$ cat config.mk
export PLATFORM = asap7
export DESIGN_NAME = team_02_wb_fetch
export DESIGN_NICKNAME = d
export VERILOG_FILES = /design/src/rtl/team_02_pkg.sv /design/src/rtl/team_02_wb_fetch_fifo.sv /design/src/rtl/team_02_wb_fetch.sv
export SDC_FILE = /design/constraint.sdc
export NUM_CORES = 1
export LEC_CHECK = 0
export BUFFER_PORTS_ARGS = -buffer_cell BUFx2_ASAP7_75t_R
export CORE_ASPECT_RATIO = 1.4
export CORE_MARGIN = 2.5
export CORE_UTILIZATION = 51
export CORNER = WC
export DETAILED_ROUTE_END_ITERATION = 8
export MAX_ROUTING_LAYER = M5
export PLACE_DENSITY_LB_ADDON = 0.05
export SLEW_MARGIN = 5
export SYNTH_ARGS = -nofsm -noshare
export SYNTH_HDL_FRONTEND = slang
export SYNTH_SLANG_ARGS = --single-unit
$ cat constraint.sdc
# times in ps, capacitances in fF
create_clock -name clk -period 510 [get_ports clk]
set_input_delay 25.5 -clock clk [delete_from_list [all_inputs] [get_ports clk]]
set_output_delay 25.5 -clock clk [all_outputs]
set_load 5 [all_outputs]
$ cat src/rtl/team_02_pkg.sv
// ============================================================================
// team_02_pkg : shared types and constants for the team_02 Wishbone fetch engine
// Revision    : 1.0
// ============================================================================
`default_nettype none

package team_02_pkg;

  typedef enum logic [1:0] {
    IDLE  = 2'd0,
    REQ   = 2'd1,
    STALL = 2'd2
  } fetch_state_t;

  localparam logic [3:0]  WB_SEL_ALL = 4'hF;
  localparam logic [31:0] WORD_BYTES = 32'd4;

endpackage

`default_nettype wire

$ cat src/rtl/team_02_wb_fetch_fifo.sv
// ============================================================================
// team_02_fetch_fifo : synchronous word FIFO with flush, occupancy and head data
// Revision           : 1.0
// ============================================================================
`default_nettype none

module team_02_fetch_fifo
  import team_02_pkg::*;
#(
  parameter int DEPTH = 4,
  parameter int WIDTH = 32
) (
  input  logic                     clk,
  input  logic                     nRst,
  input  logic                     push,
  input  logic [WIDTH-1:0]         push_data,
  input  logic                     pop,
  input  logic                     flush,
  output logic                     full,
  output logic                     empty,
  output logic [$clog2(DEPTH):0]   count,
  output logic [WIDTH-1:0]         head
);

  localparam int AW = $clog2(DEPTH);
  localparam logic [AW:0] FULL_OCC = (AW + 1)'(DEPTH);

  logic [WIDTH-1:0] mem [DEPTH];
  logic [AW-1:0]    wr_ptr;
  logic [AW-1:0]    rd_ptr;
  logic [AW:0]      occ;
  logic             do_push;
  logic             do_pop;

  // Pop of an empty FIFO is ignored; a push into a full FIFO only lands if a pop frees the slot.
  assign do_pop  = pop && (occ != '0);
  assign do_push = push && ((occ != FULL_OCC) || do_pop);

  always_ff @(posedge clk or negedge nRst) begin
    if (!nRst) begin
      wr_ptr <= '0;
      rd_ptr <= '0;
      occ    <= '0;
    end else if (flush) begin
      wr_ptr <= '0;
      rd_ptr <= '0;
      occ    <= '0;
    end else begin
      if (do_push) begin
        wr_ptr <= wr_ptr + AW'(1);
      end
      if (do_pop) begin
        rd_ptr <= rd_ptr + AW'(1);
      end
      occ <= occ + (AW + 1)'(do_push) - (AW + 1)'(do_pop);
    end
  end

  always_ff @(posedge clk) begin
    if (do_push && !flush) begin
      mem[wr_ptr] <= push_data;
    end
  end

  assign head  = mem[rd_ptr];
  assign full  = (occ == FULL_OCC);
  assign empty = (occ == '0);
  assign count = occ;

endmodule

`default_nettype wire

$ cat src/rtl/team_02_wb_fetch.sv
// ============================================================================
// team_02_wb_fetch : Wishbone classic read engine feeding a valid/ready stream
// Revision         : 1.0
// ============================================================================
`default_nettype none

module team_02_wb_fetch
  import team_02_pkg::*;
#(
  parameter int DEPTH = 4,
  parameter int CNT_W = 16
) (
  input  logic             clk,
  input  logic             nRst,
  input  logic             start,
  input  logic [31:0]      start_addr,
  input  logic [CNT_W-1:0] word_count,
  input  logic             abort,
  output logic             busy,
  output logic             done,
  output logic             rd_valid,
  output logic [31:0]      rd_data,
  input  logic             rd_ready,
  output logic [31:0]      wbm_adr_o,
  output logic [31:0]      wbm_dat_o,
  output logic [3:0]       wbm_sel_o,
  output logic             wbm_we_o,
  output logic             wbm_stb_o,
  output logic             wbm_cyc_o,
  input  logic             wbm_ack_i,
  input  logic [31:0]      wbm_dat_i
);

  localparam int OCC_W = $clog2(DEPTH) + 1;
  localparam logic [OCC_W-1:0] FULL_OCC = OCC_W'(DEPTH);

  fetch_state_t     state;
  fetch_state_t     state_next;
  logic [31:0]      addr;
  logic [CNT_W-1:0] rem;
  logic             done_r;
  logic [OCC_W-1:0] occ;
  logic [OCC_W-1:0] occ_next;
  logic             fifo_full;
  logic             fifo_empty;
  logic             ack_ok;
  logic             pop_ok;
  logic             last_beat;
  logic             start_ok;
  logic             start_zero;
  logic             done_next;

  // An ack only counts while a request is on the bus and no abort is cancelling it.
  assign ack_ok     = (state == REQ) && wbm_ack_i && !abort;
  assign pop_ok     = rd_valid && rd_ready;
  assign occ_next   = occ + OCC_W'(ack_ok) - OCC_W'(pop_ok);
  assign last_beat  = ack_ok && (rem == CNT_W'(1));
  assign start_ok   = (state == IDLE) && start && !abort && (word_count != '0);
  assign start_zero = (state == IDLE) && start && !abort && (word_count == '0);
  assign done_next  = start_zero || last_beat;

  always_ff @(posedge clk or negedge nRst) begin
    if (!nRst) begin
      state <= IDLE;
    end else begin
      state <= state_next;
    end
  end

  always_comb begin
    state_next = state;
    case (state)
      IDLE: begin
        if (start_ok) begin
          state_next = fifo_full ? STALL : REQ;
        end
      end
      REQ: begin
        if (abort) begin
          state_next = IDLE;
        end else if (ack_ok) begin
          if (last_beat) begin
            state_next = IDLE;
          end else if (occ_next < FULL_OCC) begin
            state_next = REQ;
          end else begin
            state_next = STALL;
          end
        end
      end
      STALL: begin
        if (abort) begin
          state_next = IDLE;
        end else if (!fifo_full) begin
          state_next = REQ;
        end
      end
      default: state_next = IDLE;
    endcase
  end

  always_comb begin
    wbm_cyc_o = 1'b0;
    wbm_stb_o = 1'b0;
    busy      = 1'b0;
    if (state == REQ) begin
      wbm_cyc_o = 1'b1;
      wbm_stb_o = 1'b1;
    end
    if (state != IDLE) begin
      busy = 1'b1;
    end
  end

  always_ff @(posedge clk or negedge nRst) begin
    if (!nRst) begin
      addr   <= '0;
      rem    <= '0;
      done_r <= 1'b0;
    end else begin
      done_r <= done_next;
      if (abort) begin
        rem <= '0;
      end else if (start_ok) begin
        addr <= start_addr & ~32'd3;
        rem  <= word_count;
      end else if (ack_ok) begin
        addr <= addr + WORD_BYTES;
        rem  <= rem - CNT_W'(1);
      end
    end
  end

  team_02_fetch_fifo #(
    .DEPTH (DEPTH),
    .WIDTH (32)
  ) u_fifo (
    .clk       (clk),
    .nRst      (nRst),
    .push      (ack_ok),
    .push_data (wbm_dat_i),
    .pop       (rd_ready),
    .flush     (abort),
    .full      (fifo_full),
    .empty     (fifo_empty),
    .count     (occ),
    .head      (rd_data)
  );

  assign rd_valid  = !fifo_empty;
  assign done      = done_r;
  assign wbm_adr_o = addr;
  assign wbm_dat_o = '0;
  assign wbm_sel_o = WB_SEL_ALL;
  assign wbm_we_o  = 1'b0;

endmodule

`default_nettype wire
$ cat asap7_excerpts/config.mk
# Excerpt of asap7/config.mk
# The design's config.mk overrides what is set with ?=.
export DONT_USE_CELLS          = *x1p*_ASAP7* *xp*_ASAP7*
export DONT_USE_CELLS          += SDF* ICG*
export IO_PLACER_H             ?= M4
export IO_PLACER_V             ?= M5
export MIN_ROUTING_LAYER       ?= M2
export MIN_CLK_ROUTING_LAYER   ?= M4
export MAX_ROUTING_LAYER       ?= M7
$ cat asap7_excerpts/tech.lef
# Excerpt of asap7/lef/asap7_tech_1x_201209.lef
LAYER M1
  TYPE ROUTING ;
  DIRECTION VERTICAL ;
  PITCH 0.036 ;
  WIDTH 0.018 ;
END M1
LAYER M2
  TYPE ROUTING ;
  DIRECTION HORIZONTAL ;
  WIDTH 0.018 ;
  PITCH 0.045 0.036 ;
END M2
LAYER M3
  TYPE ROUTING ;
  DIRECTION VERTICAL ;
  PITCH 0.036 ;
  WIDTH 0.018 ;
END M3
LAYER M4
  TYPE ROUTING ;
  DIRECTION HORIZONTAL ;
  PITCH 0.048 ;
  WIDTH 0.024 ;
END M4
LAYER M5
  TYPE ROUTING ;
  DIRECTION VERTICAL ;
  PITCH 0.048 ;
  WIDTH 0.024 ;
END M5
LAYER M6
  TYPE ROUTING ;
  DIRECTION HORIZONTAL ;
  PITCH 0.064 ;
  WIDTH 0.032 ;
END M6
LAYER M7
  TYPE ROUTING ;
  DIRECTION VERTICAL ;
  PITCH 0.064 ;
  WIDTH 0.032 ;
  TYPE ROUTING ;
  DIRECTION VERTICAL ;
END M7
# Excerpt of asap7/lef/asap7sc7p5t_28_R_1x_220121a.lef
SITE asap7sc7p5t
  CLASS CORE ;
  SIZE 0.054 BY 0.270 ;
END asap7sc7p5t
$ cat asap7_excerpts/setRC.tcl
# Excerpt of asap7/setRC.tcl
# kohm/um and fF/um, for estimates until the routed wires are extracted.
set_layer_rc -layer M2 -resistance 4.62311E-02 -capacitance 1.84542E-01
set_layer_rc -layer M3 -resistance 3.63251E-02 -capacitance 1.53955E-01
set_layer_rc -layer M4 -resistance 2.03083E-02 -capacitance 1.89434E-01
set_layer_rc -layer M5 -resistance 1.93005E-02 -capacitance 1.71593E-01
set_layer_rc -layer M6 -resistance 1.18619E-02 -capacitance 1.76146E-01
set_layer_rc -layer M7 -resistance 1.25311E-02 -capacitance 1.47030E-01
set_wire_rc -signal -resistance 3.23151E-02 -capacitance 1.73323E-01
set_wire_rc -clock -resistance 5.13971E-02 -capacitance 1.44549E-01
$ cat asap7_excerpts/cells.lib
/* Excerpt of the cell library that the flow read, with its values unchanged. Cells: for some kinds
   of gate, the type with the most instances after synthesis of run 1. Some cells of the worst setup
   path after layout of run 1 are included. Delay tables are given for some arcs of that path, cut
   to the rows and columns near its slews and loads. Where several tables fit an arc's edges, the
   slowest sets its delay; tables that set no delay on this path are left out. Units and nominal
   conditions, the same in each file, are given once. Other cells, attributes and tables are
   omitted. */
/* asap7/lib/NLDM/asap7sc7p5t_AO_RVT_SS_nldm_211120.lib.gz */
library (asap7sc7p5t_AO_RVT_SS_nldm_211120) {
  delay_model : table_lookup;
  capacitive_load_unit (1,ff);
  leakage_power_unit : "1pW";
  time_unit : "1ps";
  voltage_unit : "1V";
  input_threshold_pct_fall : 50;
  input_threshold_pct_rise : 50;
  nom_temperature : 100;
  nom_voltage : 0.63;
  output_threshold_pct_fall : 50;
  output_threshold_pct_rise : 50;
  slew_lower_threshold_pct_fall : 10;
  slew_lower_threshold_pct_rise : 10;
  slew_upper_threshold_pct_fall : 90;
  slew_upper_threshold_pct_rise : 90;
  operating_conditions (PVT_0P63V_100C) {
    process : 1;
    temperature : 100;
    voltage : 0.63;
  }
  cell (AO21x1_ASAP7_75t_R) {
    area : 0.08748;
    leakage_power () {
      value : 1595.57;
    }
    pin (Y) {
      direction : output;
      function : "(A1 * A2) + (B)";
      max_capacitance : 46.08;
    }
    pin (A1) {
      direction : input;
      capacitance : 0.514506;
    }
    pin (A2) {
      direction : input;
      capacitance : 0.528252;
    }
    pin (B) {
      direction : input;
      capacitance : 0.529141;
    }
  }
}
/* asap7/lib/NLDM/asap7sc7p5t_OA_RVT_SS_nldm_211120.lib.gz */
library (asap7sc7p5t_OA_RVT_SS_nldm_211120) {
  lu_table_template (delay_template_7x7_x1) {
    variable_1 : input_net_transition;
    variable_2 : total_output_net_capacitance;
  }
  cell (OAI22x1_ASAP7_75t_R) {
    area : 0.1458;
    pin (Y) {
      direction : output;
      function : "(!A1 * !A2) + (!B1 * !B2)";
      max_capacitance : 46.08;
      timing () {
        related_pin : "B1";
        timing_sense : negative_unate;
        timing_type : combinational;
        when : "(A1 * A2 * !B2)";
        cell_rise (delay_template_7x7_x1) {
          index_1 ("20, 40");
          index_2 ("0.72, 1.44, 2.88");
          values ( \
            "21.4183, 26.0464, 35.296", \
            "25.8588, 31.0012, 40.3159" \
          );
        }
      }
    }
    pin (A1) {
      direction : input;
      capacitance : 0.986373;
    }
    pin (A2) {
      direction : input;
      capacitance : 1.12479;
    }
    pin (B1) {
      direction : input;
      capacitance : 0.900174;
    }
    pin (B2) {
      direction : input;
      capacitance : 1.03847;
    }
  }
}
/* asap7/lib/NLDM/asap7sc7p5t_SEQ_RVT_SS_nldm_220123.lib */
library (asap7sc7p5t_SEQ_RVT_SS_nldm_220123) {
  lu_table_template (delay_template_7x7) {
    variable_1 : input_net_transition;
    variable_2 : total_output_net_capacitance;
  }
  cell (DFFASRHQNx1_ASAP7_75t_R) {
    area : 0.37908;
    pin (QN) {
      direction : output;
      function : "IQN";
      max_capacitance : 46.08;
      timing () {
        related_pin : "CLK";
        timing_sense : non_unate;
        timing_type : rising_edge;
        cell_rise (delay_template_7x7) {
          index_1 ("20, 40, 80");
          index_2 ("2.88, 5.76");
          values ( \
            "102.605, 124.919", \
            "109.524, 131.846", \
            "120.426, 142.748" \
          );
        }
      }
    }
    pin (CLK) {
      direction : input;
      capacitance : 0.433982;
    }
    pin (D) {
      direction : input;
      capacitance : 0.527811;
    }
    pin (RESETN) {
      direction : input;
      capacitance : 0.704025;
    }
    pin (SETN) {
      direction : input;
      capacitance : 1.02641;
    }
    ff (IQN,IQNN) {
      clear : "!SETN";
      clocked_on : "CLK";
      next_state : "!D";
      preset : "!RESETN";
    }
  }
  cell (DFFHQNx1_ASAP7_75t_R) {
    area : 0.2916;
    leakage_power () {
      value : 3148.24;
    }
    pin (QN) {
      direction : output;
      function : "IQN";
      max_capacitance : 46.08;
    }
    pin (CLK) {
      direction : input;
      capacitance : 0.446638;
    }
    pin (D) {
      direction : input;
      capacitance : 0.524726;
    }
    ff (IQN,IQNN) {
      clocked_on : "CLK";
      next_state : "!D";
    }
  }
}
/* asap7/lib/NLDM/asap7sc7p5t_SIMPLE_RVT_SS_nldm_211120.lib.gz */
library (asap7sc7p5t_SIMPLE_RVT_SS_nldm_211120) {
  lu_table_template (delay_template_7x7_x1) {
    variable_1 : input_net_transition;
    variable_2 : total_output_net_capacitance;
  }
  cell (FAx1_ASAP7_75t_R) {
    area : 0.20412;
    pin (CON) {
      direction : output;
      function : "(!A * !B) + (!A * !CI) + (!B * !CI)";
      max_capacitance : 46.08;
      timing () {
        related_pin : "CI";
        timing_sense : negative_unate;
        timing_type : combinational;
        when : "(!A * B)";
        cell_rise (delay_template_7x7_x1) {
          index_1 ("5, 10, 20");
          index_2 ("0.72, 1.44");
          values ( \
            "27.9516, 37.3704", \
            "29.31, 38.8267", \
            "32.0129, 41.5366" \
          );
        }
      }
    }
    pin (SN) {
      direction : output;
      function : "(A * B * !CI) + (A * !B * CI) + (!A * B * CI) + (!A * !B * !CI)";
      max_capacitance : 46.08;
    }
    pin (A) {
      direction : input;
      capacitance : 1.68142;
    }
    pin (B) {
      direction : input;
      capacitance : 1.83977;
    }
    pin (CI) {
      direction : input;
      capacitance : 1.3961;
    }
  }
  cell (NOR2x1_ASAP7_75t_R) {
    area : 0.08748;
    leakage_power () {
      value : 1352.53;
    }
    pin (Y) {
      direction : output;
      function : "(!A * !B)";
      max_capacitance : 46.08;
    }
    pin (A) {
      direction : input;
      capacitance : 0.940205;
    }
    pin (B) {
      direction : input;
      capacitance : 0.955654;
    }
  }
  cell (OR3x1_ASAP7_75t_R) {
    area : 0.08748;
    pin (Y) {
      direction : output;
      function : "(A) + (B) + (C)";
      max_capacitance : 46.08;
      timing () {
        related_pin : "C";
        timing_sense : positive_unate;
        timing_type : combinational;
        cell_fall (delay_template_7x7_x1) {
          index_1 ("20, 40");
          index_2 ("0.72, 1.44, 2.88");
          values ( \
            "46.2898, 51.8108, 60.8392", \
            "49.9615, 55.4759, 64.4735" \
          );
        }
      }
    }
    pin (A) {
      direction : input;
      capacitance : 0.549179;
    }
    pin (B) {
      direction : input;
      capacitance : 0.510903;
    }
    pin (C) {
      direction : input;
      capacitance : 0.511424;
    }
  }
  cell (XNOR2x2_ASAP7_75t_R) {
    area : 0.16038;
    pin (Y) {
      direction : output;
      function : "(A * B) + (!A * !B)";
      max_capacitance : 92.16;
      timing () {
        related_pin : "B";
        timing_sense : positive_unate;
        timing_type : combinational;
        when : "A";
        cell_fall (delay_template_7x7_x1) {
          index_1 ("10, 20, 40, 80, 160");
          index_2 ("1.44, 2.88");
          values ( \
            "41.0996, 46.6549", \
            "43.4133, 48.9818", \
            "48.033, 53.5825", \
            "56.0522, 61.7582", \
            "67.5541, 73.6291" \
          );
        }
      }
      timing () {
        related_pin : "B";
        timing_sense : negative_unate;
        timing_type : combinational;
        when : "!A";
        cell_fall (delay_template_7x7_x1) {
          index_1 ("10, 20, 40, 80");
          index_2 ("1.44, 2.88, 5.76");
          values ( \
            "52.9318, 58.5412, 67.5719", \
            "55.9515, 61.5495, 70.5937", \
            "61.3654, 66.9726, 76.0082", \
            "69.093, 74.6678, 83.7015" \
          );
        }
      }
    }
    pin (A) {
      direction : input;
      capacitance : 0.902191;
    }
    pin (B) {
      direction : input;
      capacitance : 0.858791;
    }
  }
}
The excerpt's cells in the synthesized netlist of run 1.
Instances and area: AO21x1 (number 166, area 14.522 µm²); DFFHQNx1 (number 128, area 37.325 µm²); NOR2x1 (number 111, area 9.710 µm²); DFFASRHQNx1 (number 56, area 21.228 µm²); XNOR2x2 (number 26, area 4.170 µm²); OR3x1 (number 24, area 2.100 µm²); FAx1 (number 1, area 0.204 µm²); OAI22x1 (number 1, area 0.146 µm²); types not in the excerpt (33) (number 564, area 50.709 µm²); all cells (number 1077, area 140.114 µm²).

Worst setup path after layout of run 1, arc by arc. With extracted wires. A load is pins plus wire; the timer also models wire resistance, so a delay can differ from the table's value at that load.

Path kind: register -> register. Launch clock arrival: 126.3 ps.

Arcs: DFFASRHQNx1 (pins CLK->QN, transitions rise->rise, input wire delay 0.0 ps, slew at the input 23.6 ps, output load 2.89 fF, arc delay 103.8 ps); NAND2x1 (pins B->Y, transitions rise->fall, input wire delay 0.2 ps, slew at the input 62.7 ps, output load 1.20 fF, arc delay 24.5 ps); OR3x1 (pins C->Y, transitions fall->fall, input wire delay 0.0 ps, slew at the input 27.4 ps, output load 1.47 fF, arc delay 53.3 ps); AND2x2 (pins B->Y, transitions fall->fall, input wire delay 0.1 ps, slew at the input 27.7 ps, output load 1.06 fF, arc delay 35.2 ps); AND2x2 (pins A->Y, transitions fall->fall, input wire delay 0.1 ps, slew at the input 13.4 ps, output load 1.47 fF, arc delay 32.6 ps); FAx1 (pins CI->CON, transitions fall->rise, input wire delay 0.1 ps, slew at the input 15.5 ps, output load 0.95 fF, arc delay 33.8 ps); XNOR2x2 (pins B->Y, transitions rise->fall, input wire delay 0.1 ps, slew at the input 59.4 ps, output load 0.88 fF, arc delay 62.9 ps); XNOR2x2 (pins B->Y, transitions fall->fall, input wire delay 0.1 ps, slew at the input 15.8 ps, output load 2.58 fF, arc delay 46.8 ps); OR3x1 (pins C->Y, transitions fall->fall, input wire delay 0.2 ps, slew at the input 24.8 ps, output load 0.95 fF, arc delay 48.9 ps); OAI22x1 (pins B1->Y, transitions fall->rise, input wire delay 0.1 ps, slew at the input 22.3 ps, output load 0.76 fF, arc delay 22.2 ps); OA21x2 (pins A1->Y, transitions rise->rise, input wire delay 0.1 ps, slew at the input 32.6 ps, output load 0.67 fF, arc delay 36.2 ps).

Arrival: 627.6 ps. Data required time: 604.7 ps. Slack: -22.9 ps.

==> metrics.md, run 1 <==
| Metric | Value |
|---|---|
| Nets | 1666 |
| Final setup TNS | -22.88 ps |
| CP endpoint | state[1] |
| Final setup fails | 1 |
| Vias per cell | 6.465 |
| Crit Reg-Reg Startpoint | u_fifo.count[0] |
| Synthesized area | 140.1 um^2 |
| Cell Area, Placed | 155.6 um^2 |
| Synthesis-to-finish area growth | 30.53% |
| Post-Synthesis Cells | 1077 |
| Reg2Reg Depth | 10 |
| Outcome | finished, violations left |
| Worst R2R Setup Slack | -23 ps |
| Final Power | 1.792 mW |
| Die height | 24.61 um |
| Number of global-route vias before repair | 10418 |
| Core area | 267.1 um^2 |
| Share of layout cells above drive strength 1 | 0.4582 |
| Synth Register Bits | 184 |
| Post-synth cell types | 41 |
| Setup WS post-layout | -22.88 ps |
| Worst-Skew Late Latency | 129 ps |
| Post-DP HPWL | 2.319 mm |
| Post-route design area | 182.9 um^2 |
| Port Buf Inserts | 150 |
| Seq pwr share | 0.338 |
| Combinational power share | 0.517 |
| Diodes inserted | 0 |
| CP startpoint | u_fifo.count[0] |
| H-tree levels | 4 |
| M4 WL post-DR | 428 um |
| Internal power | 1.104 mW |
| Initial core utilization | 0.5246 |
| Max Cap Violations | 0 |
| CP startpoint kind | register |
| FILL cells | 1447 |
| RSZ-0062 raised after global routing | yes |
| Root Driver | BUFx4 |
| TritonCTS Buffers | 17 |
| Die X | 19.01 um |
| Leakage | 2161 nW |
| CTS tree | built |
| Crit-path max FO | 4 |
| Gr usage total | 0.1131 |
| Grt total ovfl | 0 |
| Clk slew on worst S/H paths | 26 ps |
| GP Congestion | 0.5637 |
| Pre-CTS WS | -28.04 ps |
| # IOs | 192 |
| Drt first pass iters | 4 |
| Pwr dens | 9799 nW/um^2 |
| Post-route clock skew | 8.884 ps |
| Critical path class | reg -> reg |
| Fmax | 1877 MHz |
| Worst-Margin Slew | 217.0 ps |
| Max VDD drop | 0.003022 V |
| M3 WL post-DR | 1.756 mm |
| Required time of the critical path | 605 ps |
| Rows | 71 |
| Reg-to-reg critical path endpoint | state[1] |
| Avg Cell Area, Syn | 0.1301 um^2 |
| CP Capture Type | register |
| Register area share after synthesis | 0.4179 |
| Psw | 0.6863 mW |
| Final Hold Viols | 0 |
| Pin count of the biggest net entering global routing | 55 |
| Slew Viols, Final | 0 |
| Register area | 58.55 um^2 |
| Post-route ant nets | 0 |
| Crit share post-route | 1.045 |
| Minimum clock period after layout | 532.9 ps |
| Die footprint | 467.8 um^2 |
| Area of the multi-input gates | 69.50 um^2 |
| Drt total wl | 3.470 mm |
| Worst Path Arrival | 628 ps |
| First-pass GRT wire length | 5.303 mm |
| WL/cell | 2.002 um |
| CTS max path bufs | 2 |
| M2 Routed Length | 1.173 mm |
| Clock Sinks | 184 |
| DR DRC count | 0 |
| Failing checks | negative setup slack |
| Yosys warns | 1 |
| Max-slew headroom | 0.3220 |
| Sw Ratio | 0.3830 |
| Hold Path Class | in -> reg |
| Drt initial violations | 219 |
| Clk pwr share | 0.146 |
| DR vias | 11203 |
-- power by group through the flow --
stage | clock [mW] | combinational (mW) | sequential [mW]
2_1_floorplan | 0 | 0.665 | 0.610
6_report | 0.261 | 0.926 | 0.605
3_5_place_dp | 0 | 0.838 | 0.615
4_1_cts | 0.264 | 0.916 | 0.605
5_1_grt | 0.275 | 0.972 | 0.612
3_3_place_gp | 0 | 0.836 | 0.614
-- critical path, cell delays in order, from the launching register on --
cell,delay (ps)
DFFASRHQNx1,104
NAND2x1,24
OR3x1,53
AND2x2,35
AND2x2,33
FAx1,34
XNOR2x2,63
XNOR2x2,47
OR3x1,49
OAI22x1,22
OA21x2,36
-- state kept, by name (all words and copies together), names as in the netlist --
| register | flops |
|---|---|
| done | 1 |
| wbm_adr_o | 30 |
| rem | 16 |
| u_fifo.wr_ptr | 2 |
| u_fifo.count | 3 |
| state | 2 |
| u_fifo.rd_ptr | 2 |
| u_fifo.mem | 128 |
-- how the worst min path moves through the flow --
stage | depth (start not counted) | startpoint | end | slack (ps)
after global placement | 2 | start_addr[11] | wbm_adr_o[11] | 62
after floorplan | 0 | nRst | done | -3
after global routing | 5 | word_count[8] | rem[8] | 1
final | 5 | word_count[7] | done | 8
after detailed placement | 2 | start_addr[6] | wbm_adr_o[6] | 62
after CTS | 5 | start_addr[29] | wbm_adr_o[29] | 0.06
-- through the flow --
step | hold slack, ps | util | instances
3_5_place_dp | 62.12 | 0.5824 | 1403
4_1_cts | 0.06438 | 0.6786 | 1715
2_1_floorplan | -2.748 | - | 1170
3_3_place_gp | 61.85 | 0.5824 | 1403
5_1_grt | 1.217 | 0.6848 | 1733
6_report | 8.496 | 0.6848 | 1733
-- cells in the mapped netlist (all sizes together) --
library cell / number / area, um^2
XNOR2: 30 / 4.870
AOI21: 5 / 0.5832
OAI22: 1 / 0.1458
AO21: 167 / 14.62
AND5: 10 / 1.166
OR4: 13 / 1.327
AO32: 2 / 0.2333
BUF: 114 / 8.792
OR3: 24 / 2.100
AOI221: 1 / 0.2041
OA22: 1 / 0.1458
AND2: 30 / 2.624
NOR3: 4 / 0.6415
OR2: 39 / 3.412
OA21: 50 / 5.103
INV: 80 / 3.499
DFFASRHQN: 56 / 21.23
AO221: 3 / 0.4374
AO22: 2 / 0.2770
FA: 1 / 0.2041
NOR2: 111 / 9.710
TIEHI: 1 / 0.04374
OA31: 1 / 0.2187
DFFHQN: 128 / 37.32
OAI21: 37 / 4.316
OR5: 15 / 1.764
NAND2: 70 / 6.124
TIELO: 1 / 0.04374
AND4: 14 / 1.429
AOI211: 4 / 0.6998
XOR2: 1 / 0.1604
AND3: 20 / 1.750
NAND3: 3 / 0.4811
OA211: 38 / 4.432
-- layer usage --
| layer | vias to the layer above | global-route usage | share of wire |
|---|---|---|---|
| M1 | 4495 | - | - |
| M2 | 5954 | 0.1639 | 0.34 |
| M3 | 641 | 0.1862 | 0.51 |
| M4 | 113 | 0.04736 | 0.12 |
| M5 | 0 | 0.02441 | 0.032 |
| M6 | 0 | - | 0 |
| M7 | - | - | 0 |
-- final cells by class --
type / count / area share
timing repair buffer: 504 / 0.2084
tie: 95 / 0.02272
sequential: 184 / 0.3202
clock inverter: 6 / 0.002870
tap: 142 / 0.02264
multi-input combinational: 697 / 0.3800
inverter: 80 / 0.01937
clock buffer: 25 / 0.02384
-- cells by family after synthesis --
logic type      after synthesis  share of synthesized area
fa+ha+maj                     1                   0.001457
other cells                   2                  0.0006243
compound gates              312                     0.2242
flops                       184                     0.4179
xor+xnor                     31                    0.03590
simple gates                353                     0.2322
buf+inv                     194                    0.08772
-- repair_timing --
action                     4_1_cts  5_1_grt
setup buffers                    2        4
cloned                           0        1
hold buffers                   279       13
hold endpoints to repair       226       13
pin swaps                        2        2
setup endpoints to repair       34       54
-- placed cells by master, fill, tap and decap left out, types with 39 or more instances in the layout --
cell | synthesis | routed
BUFx2 | 91 | 483
NAND2x1 | 70 | 70
OR2x2 | 39 | 39
INVx1 | 80 | 78
DFFHQNx1 | 128 | 128
NOR2x1 | 111 | 110
TIEHIx1 | 1 | 60
AO21x1 | 166 | 166
OA21x2 | 50 | 50
DFFASRHQNx1 | 56 | 56
No activity file was read; power rests on OpenSTA's default activity.
==> run 2, diff against run 1 <==
Settings changed: ABC_AREA set to 1, HOLD_SLACK_MARGIN set to 12.0.
==> run 2 against run 1 <==
Effect of this change: the flow now finishes without violations; flip-flop and latch count unchanged; largest cell class unchanged; register-to-register slack improved by 32 ps; area after synthesis is 1.9% higher; final area grew 4.4%; critical path depth up 1; critical path type unchanged; count of clock-buffer cells in the layout grew 3; wire length grew 1.4%; sequential share of layout area down 1.4 points; via count grew 2.8%; sequential power fell by 0.8%; clock power is 21% higher; synthesized cell count increased by 5.3%.
==> metrics.md, run 2 <==
| Metric | Value |
|---|---|
| Worst R2R Setup Slack | 9 ps (was -23 ps) |
| Post-synth cell types | 34 (was 41) |
| CTS tree | built (unchanged) |
| Crit share post-route | 0.9816 (was 1.045) |
| Most flops, register | u_fifo.mem (unchanged) |
| Hold Path Class | in -> reg (unchanged) |
| Asr flop ratio synth | 0.3043 (unchanged) |
| Synthesis-to-finish area growth | 33.78% (was 30.53%) |
| Reg-to-reg critical path endpoint | wbm_adr_o[21] (was state[1]) |
| Number of flip-flops in the largest register | 128 (unchanged) |
| Top-area cell type share of the netlist area | 0.2614 (was 0.2664) |
| Ys flop type | DFFHQNx1 (unchanged) |
| Die footprint | 474.6 um^2 (was 467.8 um^2) |
| Crit Reg-Reg Startpoint | state[1] (was u_fifo.count[0]) |
| Commonest non-fill, non-tap cells in the layout | 480 x BUFx2, 280 x AO21x1, 172 x NOR2x1 (was 483 x BUFx2, 166 x AO21x1, 128 x DFFHQNx1) |
| Rows | 72 (was 71) |
| Cell Area, Placed | 158.1 um^2 (was 155.6 um^2) |
| Pin count of the biggest net entering global routing | 55 (unchanged) |
| Die X | 19.14 um (was 19.01 um) |
| Clock Sinks | 184 (unchanged) |
| Post-route clock skew | 8.143 ps (was 8.884 ps) |
| DR DRC count | 0 (unchanged) |
| DR vias | 11518 (was 11203) |
| WL/cell | 1.918 um (was 2.002 um) |
| Final setup TNS | 0 ps (was -22.88 ps) |
| Drt first pass iters | 4 (unchanged) |
| Post-route ant nets | 0 (unchanged) |
| Hold Crit Endpoint | rem[6] (was done) |
| Outcome | complete, no violations (was finished, violations left) |
| Diodes inserted | 0 (unchanged) |
| Vias per cell | 6.280 (was 6.465) |
| First-pass GRT wire length | 5.396 mm (was 5.303 mm) |
| Avg Cell Area, Syn | 0.1259 um^2 (was 0.1301 um^2) |
| Nets | 1764 (was 1666) |
| Grt total ovfl | 0 (unchanged) |
| Pwr dens | 9876 nW/um^2 (was 9799 nW/um^2) |
| Worst-Margin Slew | 254.3 ps (was 217.0 ps) |
| # IOs | 192 (unchanged) |
| Crit-path max FO | 24 (was 4) |
| Uppermost layer routed | M5 (unchanged) |
| Yosys warns | 1 (unchanged) |
| Minimum clock period after layout | 500.6 ps (was 532.9 ps) |
| M2 Routed Length | 1.208 mm (was 1.173 mm) |
| CP startpoint kind | register (unchanged) |
| Critical path class | reg -> reg (unchanged) |
| TritonCTS Buffers | 17 (unchanged) |
| M4 WL post-DR | 413 um (was 428 um) |
| Share of layout cells above drive strength 1 | 0.3734 (was 0.4582) |
| Final Hold Viols | 0 (unchanged) |
| M3 WL post-DR | 1.770 mm (was 1.756 mm) |
| Required time of the critical path | 607 ps (was 605 ps) |
| Die height | 24.80 um (was 24.61 um) |
| GP Congestion | 0.5635 (was 0.5637) |
| H-tree levels | 4 (unchanged) |
| Post-synth top area cell | DFFHQNx1 (unchanged) |
| Fmax | 1998 MHz (was 1877 MHz) |
| Commonest non-fill, non-tap cell in the layout | BUFx2 (unchanged) |
| Core area | 274.0 um^2 (was 267.1 um^2) |
| Initial core utilization | 0.5211 (was 0.5246) |
| Post-Synthesis Cells | 1134 (was 1077) |
| CP Capture Type | register (unchanged) |
| Max-slew headroom | 0.2054 (was 0.3220) |
| Leakage | 2220 nW (was 2161 nW) |
| Worst Path Arrival | 597 ps (was 628 ps) |
| Gr usage total | 0.1132 (was 0.1131) |
| Hold Crit Start | word_count[6] (was word_count[7]) |
| Worst-Skew Late Latency | 129 ps (about the same) |
| Port Buf Inserts | 150 (unchanged) |
| Synthesized area | 142.8 um^2 (was 140.1 um^2) |
| RSZ-0062 raised after global routing | yes (unchanged) |
| Clk slew on worst S/H paths | 26 ps (about the same) |
| Number of global-route vias before repair | 10779 (was 10418) |
| Synth area leaders | DFFHQNx1 26%, AO21x1 17%, DFFASRHQNx1 15% (was DFFHQNx1 27%, DFFASRHQNx1 15%, AO21x1 10%) |
| Register area share after synthesis | 0.4101 (was 0.4179) |
| Hold path depth | 6 (was 5) |
| Final setup fails | 0 (was 1) |
| Root Driver | BUFx4 (unchanged) |
| Synth Register Bits | 184 (unchanged) |
| Post-DP HPWL | 2.321 mm (was 2.319 mm) |
| Synth cell count leaders | 280 x AO21x1, 172 x NOR2x1, 128 x DFFHQNx1 (was 166 x AO21x1, 128 x DFFHQNx1, 111 x NOR2x1) |
| FILL cells | 1483 (was 1447) |
| CTS max path bufs | 2 (unchanged) |
| Slew Viols, Final | 0 (unchanged) |
| Drt total wl | 3.517 mm (was 3.470 mm) |
| Top-count cell post-synth | AO21x1 (unchanged) |
| Max VDD drop | 0.003195 V (was 0.003022 V) |
| Reg2Reg Depth | 11 (was 10) |
| Hold_ws | 17.35 ps (was 8.496 ps) |
| Post-route design area | 191.0 um^2 (was 182.9 um^2) |
| Max Cap Violations | 0 (unchanged) |
| Drt initial violations | 211 (was 219) |
-- run 2: critical path, stage by stage, from the launching register on --
cell	delay [ps]
DFFASRHQNx1	96
BUFx2	41
NAND2x2	17
OR3x1	54
AOI21x1	49
BUFx6f	47
INVx3	15
BUFx10	46
NAND2x1	28
OAI22x1	20
BUFx2	33
NOR2x1	15
-- run 2: worst max path at each step --
stage	startpoint	endpoint	slack [ps]	cells after the start
6_report	state[1]	wbm_adr_o[21]	9	11
5_1_grt	u_fifo.rd_ptr[0]	rd_data[19]	-10	6
2_1_floorplan	state[0]	state[0]	-9	11
3_5_place_dp	state[0]	rem[11]	7	7
4_1_cts	u_fifo.rd_ptr[0]	rd_data[3]	0.9	5
3_3_place_gp	state[0]	rem[11]	9	7
-- run 2: logic make-up after synthesis --
logic type | Yosys count | share of synthesized area
AND/OR/NAND/NOR | 365 | 0.2308
buffers and inverters | 177 | 0.07924
flip-flops | 184 | 0.4101
other | 2 | 0.0006127
AO/OA/AOI/OAI | 398 | 0.2700
XOR/XNOR | 7 | 0.007863
adder cells (fa/ha/maj) | 1 | 0.001430
-- run 2: cell type report --
cell class	count	area [um^2]	area share
clock buffers	28	5.832	0.03053
inverters	71	3.324	0.01740
multi-input cells	771	72.89	0.3816
repair buffers	537	41.66	0.2181
tie cells	95	4.155	0.02175
flip-flops and latches	184	58.55	0.3065
well taps	144	4.199	0.02198
clock inverters	4	0.4082	0.002137
-- run 2: report_power, final --
part	total, mW	internal [mW]	switching, mW
registers	0.600	0.514	0.0847
logic	0.971	0.446	0.524
clock network	0.316	0.190	0.126
-- run 2: per-layer routing --
| metal | up-vias | GRT usage |
|---|---|---|
| M2 | 6114 | 0.1709 |
| M5 | 0 | 0.02576 |
| M7 | - | - |
| M3 | 583 | 0.1842 |
| M1 | 4714 | - |
| M4 | 107 | 0.04133 |
| M6 | 0 | - |
-- run 2: stage by stage --
| stage | util | std cells | power [mW] | setup slack (ps) |
|---|---|---|---|---|
| 3_5_place_dp | 0.5771 | 1457 | 1.505 | 6.506 |
| 2_1_floorplan | - | 1227 | 1.322 | -8.579 |
| 4_1_cts | 0.6811 | 1793 | 1.868 | 0.8731 |
| 6_report | 0.6972 | 1834 | 1.886 | 9.406 |
| 3_3_place_gp | 0.5771 | 1457 | 1.501 | 9.485 |
| 5_1_grt | 0.6972 | 1834 | 1.959 | -10.36 |
-- run 2: repair_timing --
item,in CTS,in global routing
endpoints found under the setup margin,30,128
pin swaps,0,9
gates resized for setup,5,49
gates cloned,0,3
endpoints found under the hold margin,215,31
setup buffers,4,11
hold buffers,300,27
==> run 3, diff against run 2 <==
Settings changed: ABC_AREA 1 to not set, CTS_CLUSTER_DIAMETER set to 20.
==> run 3 against run 2 <==
Effect of this change: the run now ends with negative setup slack unresolved; clock skew increased by 0.36 ps; flip-flop and latch count unchanged; wire length shrank 0.14%; hold slack improved by 3.6 ps; die area fell by 1.4%; global-route usage hardly changed; setup slack got worse by 32 ps; critical path type unchanged; highest routed layer unchanged.
==> metrics.md, run 3 (synthesized netlist as in run 1, its figures left out) <==
| Metric | Value |
|---|---|
| Gr usage total | 0.1129 (was 0.1132) |
| GRT busiest layer | M3 (unchanged) |
| Vias per cell | 6.364 (was 6.280) |
| Outcome | finished, violations left (was complete, no violations) |
| # IOs | 192 (unchanged) |
| Clk slew on worst S/H paths | 26 ps (about the same) |
| WL/cell | 1.976 um (was 1.918 um) |
| Most flops, register | u_fifo.mem (unchanged) |
| Clock Sinks | 184 (unchanged) |
| Number of global-route vias before repair | 10406 (was 10779) |
| Psw | 0.6883 mW (was 0.7344 mW) |
| Fmax | 1878 MHz (was 1998 MHz) |
| Non-Filler Instances | 1777 (was 1834) |
| M2 Use GR | 0.1638 (was 0.1709) |
| Commonest non-fill, non-tap cell in the layout | BUFx2 (unchanged) |
| Hold Path Class | in -> async (was in -> reg) |
| Drt total wl | 3.512 mm (was 3.517 mm) |
| Nets | 1710 (was 1764) |
| FILL cells | 1403 (was 1483) |
| Drt initial violations | 230 (was 211) |
| Synthesis-to-finish area growth | 32.81% (was 33.78%) |
| DR DRC count | 0 (unchanged) |
| Sw Ratio | 0.3825 (was 0.3893) |
| Final Power | 1.799 mW (was 1.886 mW) |
| Global Route M3 Usage | 0.1859 (was 0.1842) |
| Post-route ant nets | 0 (unchanged) |
| Pre-CTS WS | -28.04 ps (was 6.506 ps) |
| Pin count of the biggest net entering global routing | 55 (unchanged) |
| Die height | 24.61 um (was 24.80 um) |
| Commonest non-fill, non-tap cells in the layout | 528 x BUFx2, 166 x AO21x1, 128 x DFFHQNx1 (was 480 x BUFx2, 280 x AO21x1, 172 x NOR2x1) |
| Required time of the critical path | 605 ps (was 607 ps) |
| Cell Area, Placed | 155.6 um^2 (was 158.1 um^2) |
| Failing checks | negative setup slack |
| Drt first pass iters | 4 (unchanged) |
| Internal power | 1.109 mW (was 1.150 mW) |
| Initial core utilization | 0.5246 (was 0.5211) |
| Port Buf Inserts | 150 (unchanged) |
| Post-route design area | 186.1 um^2 (was 191.0 um^2) |
| Core area | 267.1 um^2 (was 274.0 um^2) |
| Share of layout cells above drive strength 1 | 0.4728 (was 0.3734) |
| Max VDD drop | 0.002991 V (was 0.003195 V) |
| Leakage | 2208 nW (was 2220 nW) |
| GP Congestion | 0.5637 (was 0.5635) |
| Seq pwr share | 0.336 (was 0.318) |
| Final setup fails | 1 (was 0) |
| Clk pwr share | 0.145 (was 0.168) |
| DR vias | 11308 (was 11518) |
| CP startpoint | u_fifo.count[1] (was state[1]) |
| Number of flip-flops in the largest register | 128 (unchanged) |
| CTS max path bufs | 2 (unchanged) |
| Diodes inserted | 0 (unchanged) |
| Minimum clock period after layout | 532.5 ps (was 500.6 ps) |
| Crit-path max FO | 3 (was 24) |
| Worst R2R Setup Slack | -22 ps (was 9 ps) |
| Reg2Reg Depth | 10 (was 11) |
| Critical path class | reg -> reg (unchanged) |
| Crit share post-route | 1.044 (was 0.9816) |
| Max-slew headroom | 0.3264 (was 0.2054) |
| H-tree levels | 4 (unchanged) |
| First-pass GRT wire length | 5.300 mm (was 5.396 mm) |
| CP Capture Type | register (unchanged) |
| Combinational power share | 0.519 (was 0.515) |
| Core Util, Final | 0.6967 (was 0.6972) |
| Placed Cells incl. Taps | 1403 (was 1457) |
| CP startpoint kind | register (unchanged) |
| Worst-Margin Slew | 215.5 ps (was 254.3 ps) |
| Reg-to-reg critical path endpoint | state[1] (was wbm_adr_o[21]) |
| CTS tree | built (unchanged) |
| Crit Reg-Reg Startpoint | u_fifo.count[1] (was state[1]) |
| Pwr dens | 9670 nW/um^2 (was 9876 nW/um^2) |
| Root Driver | BUFx4 (unchanged) |
| Rows | 71 (was 72) |
| Slew Viols, Final | 0 (unchanged) |
| CP endpoint | state[1] (was wbm_adr_o[21]) |
| Post-route clock skew | 8.505 ps (was 8.143 ps) |
| RSZ-0062 raised after global routing | yes (unchanged) |
| Post-DP HPWL | 2.319 mm (was 2.321 mm) |
| Worst Path Arrival | 627 ps (was 597 ps) |
| GRT M4 Usage | 0.04745 (was 0.04133) |
| Max Cap Violations | 0 (unchanged) |
| Die footprint | 467.8 um^2 (was 474.6 um^2) |
| Final setup TNS | -22.49 ps (was 0 ps) |
| Grt total ovfl | 0 (unchanged) |
| Worst-Skew Late Latency | 129 ps (about the same) |
| Final Hold Viols | 0 (unchanged) |
| Die X | 19.01 um (was 19.14 um) |
| TritonCTS Buffers | 17 (unchanged) |
| Hold_ws | 20.96 ps (was 17.35 ps) |
| Setup WS post-layout | -22.49 ps (was 9.406 ps) |
==> run 3: power by group through the flow <==
| stage | registers (mW) | clock network [mW] | logic [mW] |
|---|---|---|---|
| 6_report | 0.605 | 0.261 | 0.934 |
| 5_1_grt | 0.612 | 0.275 | 0.979 |
| 3_3_place_gp | 0.614 | 0 | 0.836 |
| 2_1_floorplan | 0.610 | 0 | 0.665 |
| 3_5_place_dp | 0.615 | 0 | 0.838 |
| 4_1_cts | 0.605 | 0.264 | 0.918 |
==> run 3: area by class of cell <==
cell class	count	area, um^2	area share
tap	142	4.141	0.02225
timing repair buffer	548	41.31	0.2220
tie	95	4.155	0.02233
clock buffer	25	4.359	0.02343
inverter	80	3.543	0.01904
sequential	184	58.55	0.3147
clock inverter	6	0.5249	0.002821
multi-input combinational	697	69.50	0.3735
==> run 3: worst min-delay path by stage <==
stage / to / slack (ps) / from
6_report: rem[13] / 21 / nRst
5_1_grt: u_fifo.mem[2][11] / 12 / wbm_dat_i[11]
4_1_cts: rem[14] / -49 / word_count[14]
3_5_place_dp: wbm_adr_o[6] / 62 / start_addr[6]
3_3_place_gp: wbm_adr_o[11] / 62 / start_addr[11]
2_1_floorplan: done / -3 / nRst
==> run 3: critical path, cell delays in order, from the launching register on <==
cell	delay, ps
DFFASRHQNx1	102
NAND2x1	24
OR3x1	54
AND2x2	35
AND2x2	33
FAx1	34
XNOR2x2	63
XNOR2x2	47
OR3x1	49
OAI22x1	22
OA21x2	36
==> run 3: timing repair <==
item                                   4_1_cts  5_1_grt
endpoints found under the hold margin      226       59
pin swaps                                    2        2
cloned                                       0        1
setup endpoints to repair                   34       52
setup buffers                                2        3
hold buffers                               288       49
==> run 3: layer usage <==
metal / up-vias / wire, um / share of wire
M5: 0 / 108 / 0.031
M6: 0 / 0 / 0
M4: 110 / 432 / 0.12
M3: 658 / 1785 / 0.51
M7: - / 0 / 0
M1: 4582 / - / -
M2: 5958 / 1185 / 0.34
